File: config.mk
export PLATFORM = ihp-sg13g2
export DESIGN_NAME = button_event_gen
export DESIGN_NICKNAME = d
export VERILOG_FILES = /design/src/rtl/button_event_gen.sv
export SDC_FILE = /design/constraint.sdc
export NUM_CORES = 1
export LEC_CHECK = 0
export BUFFER_PORTS_ARGS = -buffer_cell sg13g2_buf_4
export CORE_ASPECT_RATIO = 0.7
export CORE_UTILIZATION = 24
export DETAILED_ROUTE_END_ITERATION = 10
export SLEW_MARGIN = 20
export SYNTH_ARGS = -nofsm -noshare
export SYNTH_HDL_FRONTEND = slang
export SYNTH_SLANG_ARGS = --single-unit
File: constraint.sdc
create_clock -name clk -period 1.6 [get_ports clk]
set_clock_uncertainty 0.05 [all_clocks]
set_input_delay 0.24 -clock clk [delete_from_list [all_inputs] [get_ports clk]]
set_output_delay 0.24 -clock clk [all_outputs]
set_load 0.01 [all_outputs]
File: src/rtl/button_event_gen.sv
// Per-button synchronizer, debounce FSM and press/short/long event pulses.
// Define AUTO_REPEAT_EN to add periodic repeat_pulse while a long hold continues.
module button_event_gen #(
  parameter int unsigned NUM_BTN         = 4,
  parameter int unsigned DEBOUNCE_CYCLES = 1_000_000,
  parameter int unsigned LONG_CYCLES     = 250_000_000,
  parameter int unsigned REPEAT_CYCLES   = 25_000_000
) (
  input  logic               clk,
  input  logic               rst_n,
  input  logic [NUM_BTN-1:0] btn_raw,
  output logic [NUM_BTN-1:0] btn_level,
  output logic [NUM_BTN-1:0] press_pulse,
  output logic [NUM_BTN-1:0] short_pulse,
  output logic [NUM_BTN-1:0] long_pulse,
  output logic [NUM_BTN-1:0] repeat_pulse
);

  localparam int unsigned DB_W   = $clog2(DEBOUNCE_CYCLES + 1);
  localparam int unsigned HOLD_W = $clog2(LONG_CYCLES + 1);
  localparam logic [DB_W-1:0]   DB_LAST   = DB_W'(DEBOUNCE_CYCLES - 1);
  localparam logic [HOLD_W-1:0] HOLD_LAST = HOLD_W'(LONG_CYCLES - 1);
  localparam logic [HOLD_W-1:0] HOLD_MAX  = HOLD_W'(LONG_CYCLES);
`ifdef AUTO_REPEAT_EN
  localparam int unsigned REP_W = $clog2(REPEAT_CYCLES + 1);
  localparam logic [REP_W-1:0] REP_LAST = REP_W'(REPEAT_CYCLES - 1);
`endif

  typedef enum logic [2:0] {
    IDLE,
    PRESS_DB,
    HELD,
    LONG,
    REL_DB
  } state_e;

  logic [NUM_BTN-1:0] sync1_q;
  logic [NUM_BTN-1:0] sync2_q;

  always_ff @(posedge clk or negedge rst_n) begin
    if (!rst_n) begin
      sync1_q <= '0;
      sync2_q <= '0;
    end else begin
      sync1_q <= btn_raw;
      sync2_q <= sync1_q;
    end
  end

  for (genvar i = 0; i < NUM_BTN; i++) begin : g_btn
    state_e              state_q;
    logic [DB_W-1:0]     db_cnt_q;
    logic [HOLD_W-1:0]   hold_cnt_q;
    logic                long_done_q;
    logic                level_q;
    logic                press_q;
    logic                short_q;
    logic                long_q;
    logic                s;
    logic                db_hit;
    logic                long_hit;

    assign s        = sync2_q[i];
    assign db_hit   = (db_cnt_q >= DB_LAST);
    assign long_hit = !long_done_q && (hold_cnt_q >= HOLD_LAST);

`ifdef AUTO_REPEAT_EN
    logic [REP_W-1:0] rep_cnt_q;
    logic             rep_q;

    // rep_cnt runs only while held in LONG, freezes across a release bounce, clears on full release.
    always_ff @(posedge clk or negedge rst_n) begin
      if (!rst_n) begin
        rep_cnt_q <= '0;
        rep_q     <= 1'b0;
      end else begin
        rep_q <= 1'b0;
        if (state_q == LONG && s) begin
          if (rep_cnt_q >= REP_LAST) begin
            rep_q     <= 1'b1;
            rep_cnt_q <= '0;
          end else begin
            rep_cnt_q <= rep_cnt_q + 1'b1;
          end
        end else if (state_q == IDLE || state_q == PRESS_DB || state_q == HELD) begin
          rep_cnt_q <= '0;
        end
      end
    end

    assign repeat_pulse[i] = rep_q;
`endif

    always_ff @(posedge clk or negedge rst_n) begin
      if (!rst_n) begin
        state_q     <= IDLE;
        db_cnt_q    <= '0;
        hold_cnt_q  <= '0;
        long_done_q <= 1'b0;
        level_q     <= 1'b0;
        press_q     <= 1'b0;
        short_q     <= 1'b0;
        long_q      <= 1'b0;
      end else begin
        press_q <= 1'b0;
        short_q <= 1'b0;
        long_q  <= 1'b0;
        case (state_q)
          IDLE, PRESS_DB: begin
            if (s) begin
              if (db_hit) begin
                state_q    <= HELD;
                db_cnt_q   <= '0;
                hold_cnt_q <= '0;
                level_q    <= 1'b1;
                press_q    <= 1'b1;
              end else begin
                state_q  <= PRESS_DB;
                db_cnt_q <= db_cnt_q + 1'b1;
              end
            end else begin
              state_q  <= IDLE;
              db_cnt_q <= '0;
            end
          end
          default: begin
            if (hold_cnt_q != HOLD_MAX) hold_cnt_q <= hold_cnt_q + 1'b1;
            if (!s) begin
              // Accepted release takes precedence over a long hold maturing in the same cycle.
              if (db_hit) begin
                state_q     <= IDLE;
                db_cnt_q    <= '0;
                hold_cnt_q  <= '0;
                level_q     <= 1'b0;
                short_q     <= !long_done_q;
                long_done_q <= 1'b0;
              end else begin
                state_q  <= REL_DB;
                db_cnt_q <= db_cnt_q + 1'b1;
                if (long_hit) begin
                  long_q      <= 1'b1;
                  long_done_q <= 1'b1;
                end
              end
            end else begin
              db_cnt_q <= '0;
              if (long_hit) begin
                long_q      <= 1'b1;
                long_done_q <= 1'b1;
                state_q     <= LONG;
              end else begin
                state_q <= long_done_q ? LONG : HELD;
              end
            end
          end
        endcase
      end
    end

    assign btn_level[i]   = level_q;
    assign press_pulse[i] = press_q;
    assign short_pulse[i] = short_q;
    assign long_pulse[i]  = long_q;
  end

`ifndef AUTO_REPEAT_EN
  assign repeat_pulse = '0;
`endif

endmodule

==> results of run 1 <==
[through the flow]
step / area [µm²] / setup slack, ns / hold WS, ns
6_report: 25360 / 0.09029 / 0.1394
5_1_grt: 25360 / -0.02476 / 0.1445
2_1_floorplan: 22480 / 0.1566 / 0.1336
4_1_cts: 25160 / 0.01038 / 0.1399
3_5_place_dp: 23220 / 0.003339 / 0.1345
3_3_place_gp: 23220 / 0.08797 / 0.1348
[logic make-up after synthesis]
group,after synthesis,share of synthesized area (%)
and+or+nand+nor,593,24.38
DFF,228,49.74
AOI/OAI and AO/OA,218,10.49
buffers and inverters,218,7.208
xor gates and xnor gates,101,6.529
muxes,20,1.616
other,1,0.03232
[cell type report]
class	count	area (µm²)
Fill cell	6163	67150
Timing Repair Buffer	232	2125
Inverter	80	435.5
Tie cell	4	29.03
Clock inverter	1	10.89
Sequential cell	228	11180
Multi-Input combinational cell	932	9720
Clock buffer	41	1860
[report_power, final]
part           switching, µW  total [µW]  internal (µW)
Clock                   1780        5520           3730
Sequential              19.9        7770           7750
Combinational            126         187           61.2
Total                   1920       13500          11500
[layer usage]
metal   share of wire [%]  global-route usage (%)  vias up  routed length (µm)
Metal5                  0                       0        -                   0
Metal4                1.8                 0.07916        0                 651
Metal3                 47                   7.054      140               17110
Metal2                 51                   9.380     4486               18860
Metal1                  -                       -     5192                   -
[layout by cell type (no fill, tap or decap), types with 11 or more instances in the layout]
master,netlist,layout
inv_1,80,80
xor2_1,39,39
nand4_1,68,68
a21o_1,30,28
a221oi_1,47,47
mux2_1,20,20
or2_1,11,11
nor3_1,42,40
buf_16,0,41
nor2_1,143,143
and2_1,49,49
nor2b_1,23,22
dfrbpq_1,228,223
a21oi_1,60,58
buf_4,5,28
buf_2,44,30
and4_1,18,17
and3_1,21,21
xnor2_1,62,62
nand2_1,73,72
nor4_1,23,21
nand2b_1,25,25
buf_1,85,161
o21ai_1,73,73
nand3_1,75,75
[flip-flops by register name, indices dropped and copies added, names as in the netlist]
signal,count
sync2_q,4
g_btn.level_q,4
g_btn.long_q,4
g_btn.state_q,8
g_btn.db_cnt_q,80
g_btn.hold_cnt_q,112
g_btn.short_q,4
g_btn.press_q,4
sync1_q,4
g_btn.long_done_q,4
[how the worst max path moves through the flow]
stage,to,start,slack (ns)
after floorplan,g_btn[0].db_cnt_q[19],g_btn[0].db_cnt_q[1],0.16
after global placement,g_btn[3].db_cnt_q[18],g_btn[3].db_cnt_q[0],0.09
after detailed placement,g_btn[0].hold_cnt_q[9],g_btn[0].db_cnt_q[13],0.003
after CTS,g_btn[0].hold_cnt_q[9],g_btn[0].db_cnt_q[13],0.01
after global routing,g_btn[0].db_cnt_q[18],g_btn[0].db_cnt_q[1],-0.02
final,g_btn[1].hold_cnt_q[21],g_btn[1].hold_cnt_q[10],0.09
[worst max-delay path: stages, from the launching register on]
cell,delay [ns]
dfrbpq_1,0.24
nand3_1,0.12
or4_1,0.25
nor3_1,0.12
buf_2,0.14
buf_1,0.13
and2_1,0.13
nand3b_1,0.11
a22oi_1,0.09
[repair_timing]
item,4_1_cts,5_1_grt
gates resized for setup,0,26
endpoints found under the hold margin,4,0
pin swaps,1,24
hold buffers,4,0
endpoints found under the setup margin,1,117
setup buffers,1,15
==> results.md, run 1 <==
* Outcome: completed
* Kind of critical path: register to register
* Min-delay src: sync1_q[1]
* Most frequent cell after synthesis: dfrbpq_1
* Non-Filler Instances at about 1500
* FMAX at about 0.66 GHz
* Num CTS Buffers at 38
* Hold Path End: sync2_q[1]
* GPL Wtd Cong at 0.4397
* Routed Wire Length at between 30000 and 40000 µm
* Antenna violations before repair at 0
* Initial Utilization at 24.27%
* R2r setup slk at between 0.09 and 0.1 ns
* CTS max path bufs at 3
* Max-slew violation count at 0
* Vias in the first global route at between 10000 and 15000
* Netlist cell types at 32
* Hold path cells at 0
* Main synth FF type: dfrbpq_1
* Setup_tns at 0 ns
* Num rows at between 60 and 70
* Min Tclk post-route at between 1.5 and 2 ns
* Top cell type's share of synthesized area at 49.74%
* Pin count of the biggest net entering global routing at 9
* Final hold vios at 0
* Critical R2R Launch: g_btn[1].hold_cnt_q[10]
* Diode count at 0
* Max IR drop VDD at 7.820 mV
* Final antenna-violating net count at 0
* Worst-Skew Late Latency at about 0.26 ns
* Post-DP HPWL at around 27000 µm
* Io pins at 26
* CP endpoint kind: register
* Die height at roughly 290 µm
* Aggregate global routing overflow at 0
* Max-cap violations at 0
* Post-Place Cells at 1457
* Die X at 400.6 µm
* WP data arrival at between 1.5 and 2 ns
* Initial DRC Count at just under 500
* Htree depth at 3
* Setup violators final at 0
* WL per Instance at approximately 24 µm
* PwrDens at between 500 and 600 mW/mm²
* Top cells by area, synth: dfrbpq_1, nor2_1, xnor2_1
* Count of input and output buffers at 21
* Crit path max fanout at 6
* Die ar. at ~0.12 mm²
* Setup crit start kind: register
* Via count at 9818
* RSZ-0062 raised after global routing: true
* Cells after synthesis at 1379
* Mapped cell area at roughly 0.022 mm²
* Final Power at about 13000 µW
* CTS sink cnt at between 200 and 250
* Worst Tran Pin Value at 0.2788 ns
* CTS tree: done
* Synth Register Bits at between 200 and 250
* Static Leak at 4.329 µW
* Class of the worst hold path: register to register
* Clock Pin Slew Worst Setup and Hold Paths at 0.02 ns
* P&R area growth vs syn at 12.93%
* Util after Layout at between 20% and 30%
* Clock root buffer master: buf_16
* Drt via density at roughly 6.5
* Yosys synthesis warning count at 1
* Final net count at 1522
* # DRC at 0
* Reg-to-reg critical path endpoint: g_btn[1].hold_cnt_q[21]
* Part of the cycle the worst path needs at between 90% and 100%
* Well tap count at 0
* TritonRoute pass-1 iters at 4
* Required time of the worst setup path at between 1.5 and 2 ns
* Syn avg cell area at about 16 µm²
* Cell taking the most area after synthesis: dfrbpq_1
* Core box area at between 0.09 and 0.1 mm²
* Global-route usage over all layers at under 10%
* Top post-synthesis cells by count: dfrbpq_1, nor2_1, buf_1
* Max-fanout violation count at 0
* Sequential fraction of the synthesis area at 49.74%
* First-pass GRT wire length at just over 60000 µm
* Share of layout cells above drive strength 1 at 8.696%
* Rel. slew slack at between 80% and 90%
* R2R cell count at 8
Note: power is estimated with default switching activity, not from simulation.
==> run 2, diff against run 1 <==
Settings changed: BUFFER_PORTS_ARGS -buffer_cell sg13g2_buf_4 to unset, CORE_ASPECT_RATIO 0.7 to 1.25, DONT_BUFFER_PORTS set to 1.
==> run 2 against run 1 <==
Against the previous run: sequential share of layout area increased by 1.2 points; highest routed layer is now Metal5; total power decreased by 0.45%; non-clock buffer count decreased by 72; routed wire length decreased by 2.5%.
==> results.md, run 2 (synthesis gave the netlist of run 1 again) <==
* Outcome: completed
* Aggregate global routing overflow at 0 (unchanged)
* Commonest cells after routing, fill and taps aside: dfrbpq_1, nor2_1, buf_1, inv_1, nand3_1
* Kind of critical path: register to register
* Io pins at 26 (unchanged)
* Worst Tran Pin Value at 0.3396 ns (+0.06080 ns)
* Routed Wire Length at 35720 µm (-2.5%)
* Initial Utilization at 24.17% (-0.11 points)
* FMAX at 0.6555 GHz (-1.0%)
* Most flops, register: g_btn.hold_cnt_q
* Diode count at 0 (unchanged)
* Drt via density at 6.734 (+4.1%)
* Rel. slew slack at 86.46% (-2.4 points)
* P&R area growth vs syn at 9.745%
* Num CTS Buffers at 38 (unchanged)
* Reg-to-reg critical path endpoint: g_btn[0].hold_cnt_q[21]
* # DRC at 0 (unchanged)
* R2R cell count at 7 (-1)
* Part of the cycle the worst path needs at 95.34% (+0.98 points)
* DP Worst Slack at -0.006296 ns (-0.009635 ns)
* CTS sink cnt at 228 (unchanged)
* TritonRoute pass-1 iters at 5 (+1)
* Max-slew violation count at 0 (unchanged)
* Biggest regs: g_btn.hold_cnt_q (112), g_btn.db_cnt_q (80), g_btn.state_q (8)
* Worst-Skew Late Latency at 0.26 ns (about the same)
* CP endpoint kind: register
* CTS tree: done
* WP data arrival at 1.61 ns (+0.03 ns)
* Required time of the worst setup path at 1.69 ns (+0.02 ns)
* Die X at 308.6 µm (-23%)
* Global-route usage over all layers at 4.018% (-0.063 points)
* Max-cap violations at 0 (unchanged)
* Die height at 377.0 µm (+30%)
* Initial DRC Count at 571 (+16%)
* Final WS setup at 0.07455 ns (-0.01574 ns)
* Pin count of the biggest net entering global routing at 229 (+220)
* Setup crit start kind: register
* PwrDens at 544.3 mW/mm² (+2.4%)
* Max-fanout violation count at 0 (unchanged)
* Die ar. at 0.1163 mm² (-0.18%)
* Well tap count at 0 (unchanged)
* Clock Pin Slew Worst Setup and Hold Paths at 0.02 ns (about the same)
* Antenna violations before repair at 1 (+1)
* Static Leak at 4.380 µW (+1.2%)
* Min Tclk post-route at 1.525 ns (+0.01574 ns)
* Final hold vios at 0 (unchanged)
* Vias in the first global route at 9759 (-4.1%)
* Clock root buffer master: buf_16
* Class of the worst hold path: primary input to asynchronous set/reset pin
* Share of layout cells above drive strength 1 at 6.082% (-2.6 points)
* Post-DP HPWL at 24610 µm (-9.6%)
* Most common cell after layout, fill and taps aside: dfrbpq_1
* R2r setup slk at 0.07 ns (-0.02 ns)
* Num rows at 90 (+34%)
* Final antenna-violating net count at 0 (unchanged)
* Critical R2R Launch: g_btn[0].db_cnt_q[10]
* Htree depth at 3 (unchanged)
* Max IR drop VDD at 7.754 mV (-0.84%)
* WL per Instance at 24.69 µm (+2.3%)
* Via count at 9744 (-0.75%)
* Max reg flops at 112 (unchanged)
* Count of input and output buffers at 0 (-100%)
* Core box area at 0.09292 mm² (+0.44%)
* Crit path max fanout at 8 (+2)
* Design area at 0.02464 mm² (-2.8%)
* First-pass GRT wire length at 59310 µm (-2.9%)
* Setup violators final at 0 (unchanged)
* Cell Area, Placed at 0.02250 mm² (-3.1%)
* Final net count at 1450 (-4.7%)
* GPL Wtd Cong at 0.4610 (+4.8%)
* CTS max path bufs at 3 (unchanged)
[run 2: cell types whose count changed in the layout (fill, tap and decap cells not counted), sizes merged]
cell	previous run	this run
buf	269	198
[run 2: how the worst max path moves through the flow]
stage | startpoint | to | slack [ns] | depth (start not counted)
2_1_floorplan | g_btn[0].db_cnt_q[1] | g_btn[0].db_cnt_q[19] | 0.16 | 7
3_3_place_gp | g_btn[0].db_cnt_q[10] | g_btn[0].hold_cnt_q[23] | 0.05 | 7
3_5_place_dp | g_btn[0].db_cnt_q[10] | g_btn[0].hold_cnt_q[21] | -0.006 | 7
4_1_cts | g_btn[0].db_cnt_q[10] | g_btn[0].hold_cnt_q[21] | 0.003 | 7
5_1_grt | g_btn[0].db_cnt_q[10] | g_btn[0].hold_cnt_q[27] | -0.008 | 8
6_report | g_btn[0].db_cnt_q[10] | g_btn[0].hold_cnt_q[21] | 0.07 | 7
[run 2: critical path, stage by stage, from the launching register on]
cell and delay (ns):
dfrbpq_1 0.20, or4_1 0.25, nor4_2 0.12, a221oi_1 0.15, or2_2 0.22, buf_2 0.14, a221oi_1 0.17, nand2b_1 0.11
[run 2: timing repair]
item                                    4_1_cts  5_1_grt
hold buffers                                  4        0
hold endpoints to repair                      4        0
pin swaps                                     0       14
endpoints found under the setup margin       12       93
setup buffers                                 0       10
gates resized for setup                       1       22
[run 2: metal layers]
metal   wire length (µm)  global-route usage (%)
Metal5                14                       0
Metal4               978                 0.07167
Metal3             15130                   6.321
Metal2             19600                   9.991
[run 2: metrics by stage]
stage          instances  util [%]   TNS (ns)  power [µW]  hold WS [ns]
6_report            1447     26.52          0       13410        0.1281
5_1_grt             1447     26.52   -0.01226       13740        0.1524
4_1_cts             1437     26.32          0       13530        0.1441
3_5_place_dp        1390     24.21  -0.006296        7906        0.1377
3_3_place_gp        1390     24.21          0        7904        0.1365
2_1_floorplan       1382         -          0        7883        0.1336
[run 2: power breakdown]
part | internal [µW] | switching, µW
Sequential | 7750 | 21.8
Clock | 3770 | 1790
Combinational | 27.6 | 42.5
Total | 11600 | 1860
[run 2: area by class of cell]
class / count / area (µm²)
fill: 6243 / 68270
clock buffer: 42 / 1883
timing repair buffer: 160 / 1375
inverter: 80 / 435.5
sequential: 228 / 11170
clock inverter: 1 / 5.443
tie: 4 / 29.03
multi-input combinational: 932 / 9743
==> run 3, diff against run 2 <==
Settings changed: CTS_BUF_LIST set to sg13g2_buf_8, SLEW_MARGIN 20 to unset.
Clock period 1.6 ns to 1.5 ns, I/O delays scaled along.
==> run 3 against run 2 <==
Against the previous run: clock power shrank 35%; largest cell class unchanged; via count increased by 1.0%; count of clock-buffer cells in the layout is 1 lower; die area unchanged; register-to-register slack worse by 0.07 ns; critical path type unchanged; routed wire length up 3.0%; critical path depth rose by 1; design area grew 0.81%.
==> results.md, run 3 (synthesis gave the netlist of run 1 again) <==
* Vias in the first global route at 9827 (+0.70%)
* GPL Wtd Cong at 0.4590 (-0.43%)
* First-pass GRT wire length at 59700 µm (+0.67%)
* Final WS setup at 0.006972 ns (-0.06757 ns)
* Initial DRC Count at 602 (+5.4%)
* TritonRoute pass-1 iters at 4 (-1)
* R2R cell count at 8 (+1)
* RSZ-0062 raised after global routing: true
* CTS tree: done
* Clock root buffer master: buf_8
* Most flops, register: g_btn.hold_cnt_q
* Worst-Skew Late Latency at 0.29 ns (+0.03 ns)
* Class of the worst hold path: primary input to asynchronous set/reset pin
* Multi-input logic area at 0.009947 mm² (+2.1%)
* Global-route usage over all layers at 4.059% (+0.041 points)
* Die ar. at 0.1163 mm² (unchanged)
* Critical Path Source: g_btn[2].db_cnt_q[10]
* Outcome: completed
* Commonest cells after routing, fill and taps aside: dfrbpq_1, buf_1, nor2_1, inv_1, nand3_1
* Routed Wire Length at 36780 µm (+3.0%)
* Clock Pin Slew Worst Setup and Hold Paths at 0.03 ns (about the same)
* Io pins at 26 (unchanged)
* Antenna violations before repair at 0 (-1)
* Count of input and output buffers at 0 (unchanged)
* Post-Place Cells at 1438 (+3.5%)
* Max-fanout violation count at 0 (unchanged)
* Critical R2R Launch: g_btn[2].db_cnt_q[10]
* Required time of the worst setup path at 1.59 ns (-0.10 ns)
* Min Tclk post-route at 1.493 ns (-0.03243 ns)
* WP data arrival at 1.59 ns (-0.02 ns)
* Share of layout cells above drive strength 1 at 11.75% (+5.7 points)
* Setup_tns at 0 ns (unchanged)
* Final net count at 1526 (+5.2%)
* Max-cap violations at 0 (unchanged)
* CTS max path bufs at 3 (unchanged)
* Drt via density at 6.459 (-4.1%)
* Core box area at 0.09292 mm² (unchanged)
* DP Worst Slack at -0.09073 ns (-0.08443 ns)
* Max-slew violation count at 0 (unchanged)
* Most common cell after layout, fill and taps aside: dfrbpq_1
* Num rows at 90 (unchanged)
* Non-Filler Instances at 1524 (+5.3%)
* Htree depth at 3 (unchanged)
* Kind of critical path: register to register
* Die height at 377.0 µm (unchanged)
* Post-DP HPWL at 25040 µm (+1.7%)
* CP endpoint kind: register
* Final Power at 11960 µW (-11%)
* Reg-to-reg critical path endpoint: g_btn[2].hold_cnt_q[26]
* Die X at 308.6 µm (unchanged)
* Diode count at 0 (unchanged)
* Max reg flops at 112 (unchanged)
* R2r setup slk at 0.007 ns (-0.07 ns)
* Setup violators final at 0 (unchanged)
* Crit path max fanout at 3 (-5)
* Worst Tran Pin Value at 0.4296 ns (+0.09000 ns)
* Part of the cycle the worst path needs at 99.54% (+4.2 points)
* Aggregate global routing overflow at 0 (unchanged)
* Initial Utilization at 24.17% (unchanged)
* Rel. slew slack at 82.87% (-3.6 points)
* Final antenna-violating net count at 0 (unchanged)
* Via count at 9844 (+1.0%)
* Setup crit start kind: register
* Max IR drop VDD at 8.257 mV (+6.5%)
* Hold slack at 0.09251 ns (-0.03563 ns)
* PwrDens at 481.4 mW/mm² (-12%)
* FMAX at 0.6698 GHz (+2.2%)
* FF/Latch Area at 0.01119 mm² (+0.18%)
* Fillcell total at 6258 (+0.24%)
* Final hold vios at 0 (unchanged)
* Static Leak at 4.359 µW (-0.48%)
* Biggest regs: g_btn.hold_cnt_q (112), g_btn.db_cnt_q (80), g_btn.state_q (8)
* Pin count of the biggest net entering global routing at 229 (unchanged)
* # DRC at 0 (unchanged)
* Well tap count at 0 (unchanged)
* Num CTS Buffers at 38 (unchanged)
* WL per Instance at 24.13 µm (-2.2%)
* CTS sink cnt at 228 (unchanged)
* P&R area growth vs syn at 10.63%
run 3: repair_timing:
| action | in CTS | in global routing |
|---|---|---|
| pin swaps | 8 | 69 |
| setup buffers | 6 | 33 |
| endpoints found under the hold margin | 4 | 0 |
| endpoints found under the setup margin | 47 | 167 |
| gates resized for setup | 7 | 124 |
| hold buffers | 4 | 0 |
run 3: worst max path at each step:
stage	endpoint	depth (start not counted)
final	g_btn[2].hold_cnt_q[26]	8
after global routing	g_btn[2].hold_cnt_q[26]	8
after CTS	g_btn[2].hold_cnt_q[20]	7
after detailed placement	g_btn[0].hold_cnt_q[14]	7
after global placement	g_btn[0].hold_cnt_q[15]	7
after floorplan	g_btn[0].db_cnt_q[19]	7
run 3: power by group:
| group | internal (µW) | switching [µW] | total [µW] |
|---|---|---|---|
| Combinational | 35.9 | 54.5 | 90.5 |
| Sequential | 8250 | 16.6 | 8270 |
| Clock | 2020 | 1570 | 3600 |
run 3: critical path, stage by stage (launching register included):
cell and delay [ns]:
dfrbpq_1 0.17, or4_1 0.23, nor4_2 0.17, a221oi_1 0.17, o21ai_1 0.13, buf_2 0.14
buf_8 0.09, o21ai_1 0.05, a221oi_1 0.15
run 3: area by class of cell:
class	instances	area share (%)
flip-flops and latches	228	45.05
multi-input cells	932	40.04
repair buffers	236	9.078
clock buffers	41	3.893
inverters	80	1.753
tie cells	4	0.1169
clock inverters	3	0.07304
run 3: stage by stage:
step | utilization [%] | cell area (µm²)
global route | 26.74 | 24840
CTS | 25.77 | 23940
floorplan | - | 22480
finish | 26.74 | 24840
detailed placement | 24.55 | 22810
global placement | 24.55 | 22810
run 3: routing by layer:
layer | vias to the layer above | global-route usage, % | wire (µm)
Metal2 | 4491 | 10.31 | 21150
Metal3 | 129 | 6.266 | 15010
Metal4 | 0 | 0 | 613
Metal1 | 5224 | - | -
Metal5 | - | 0 | 0
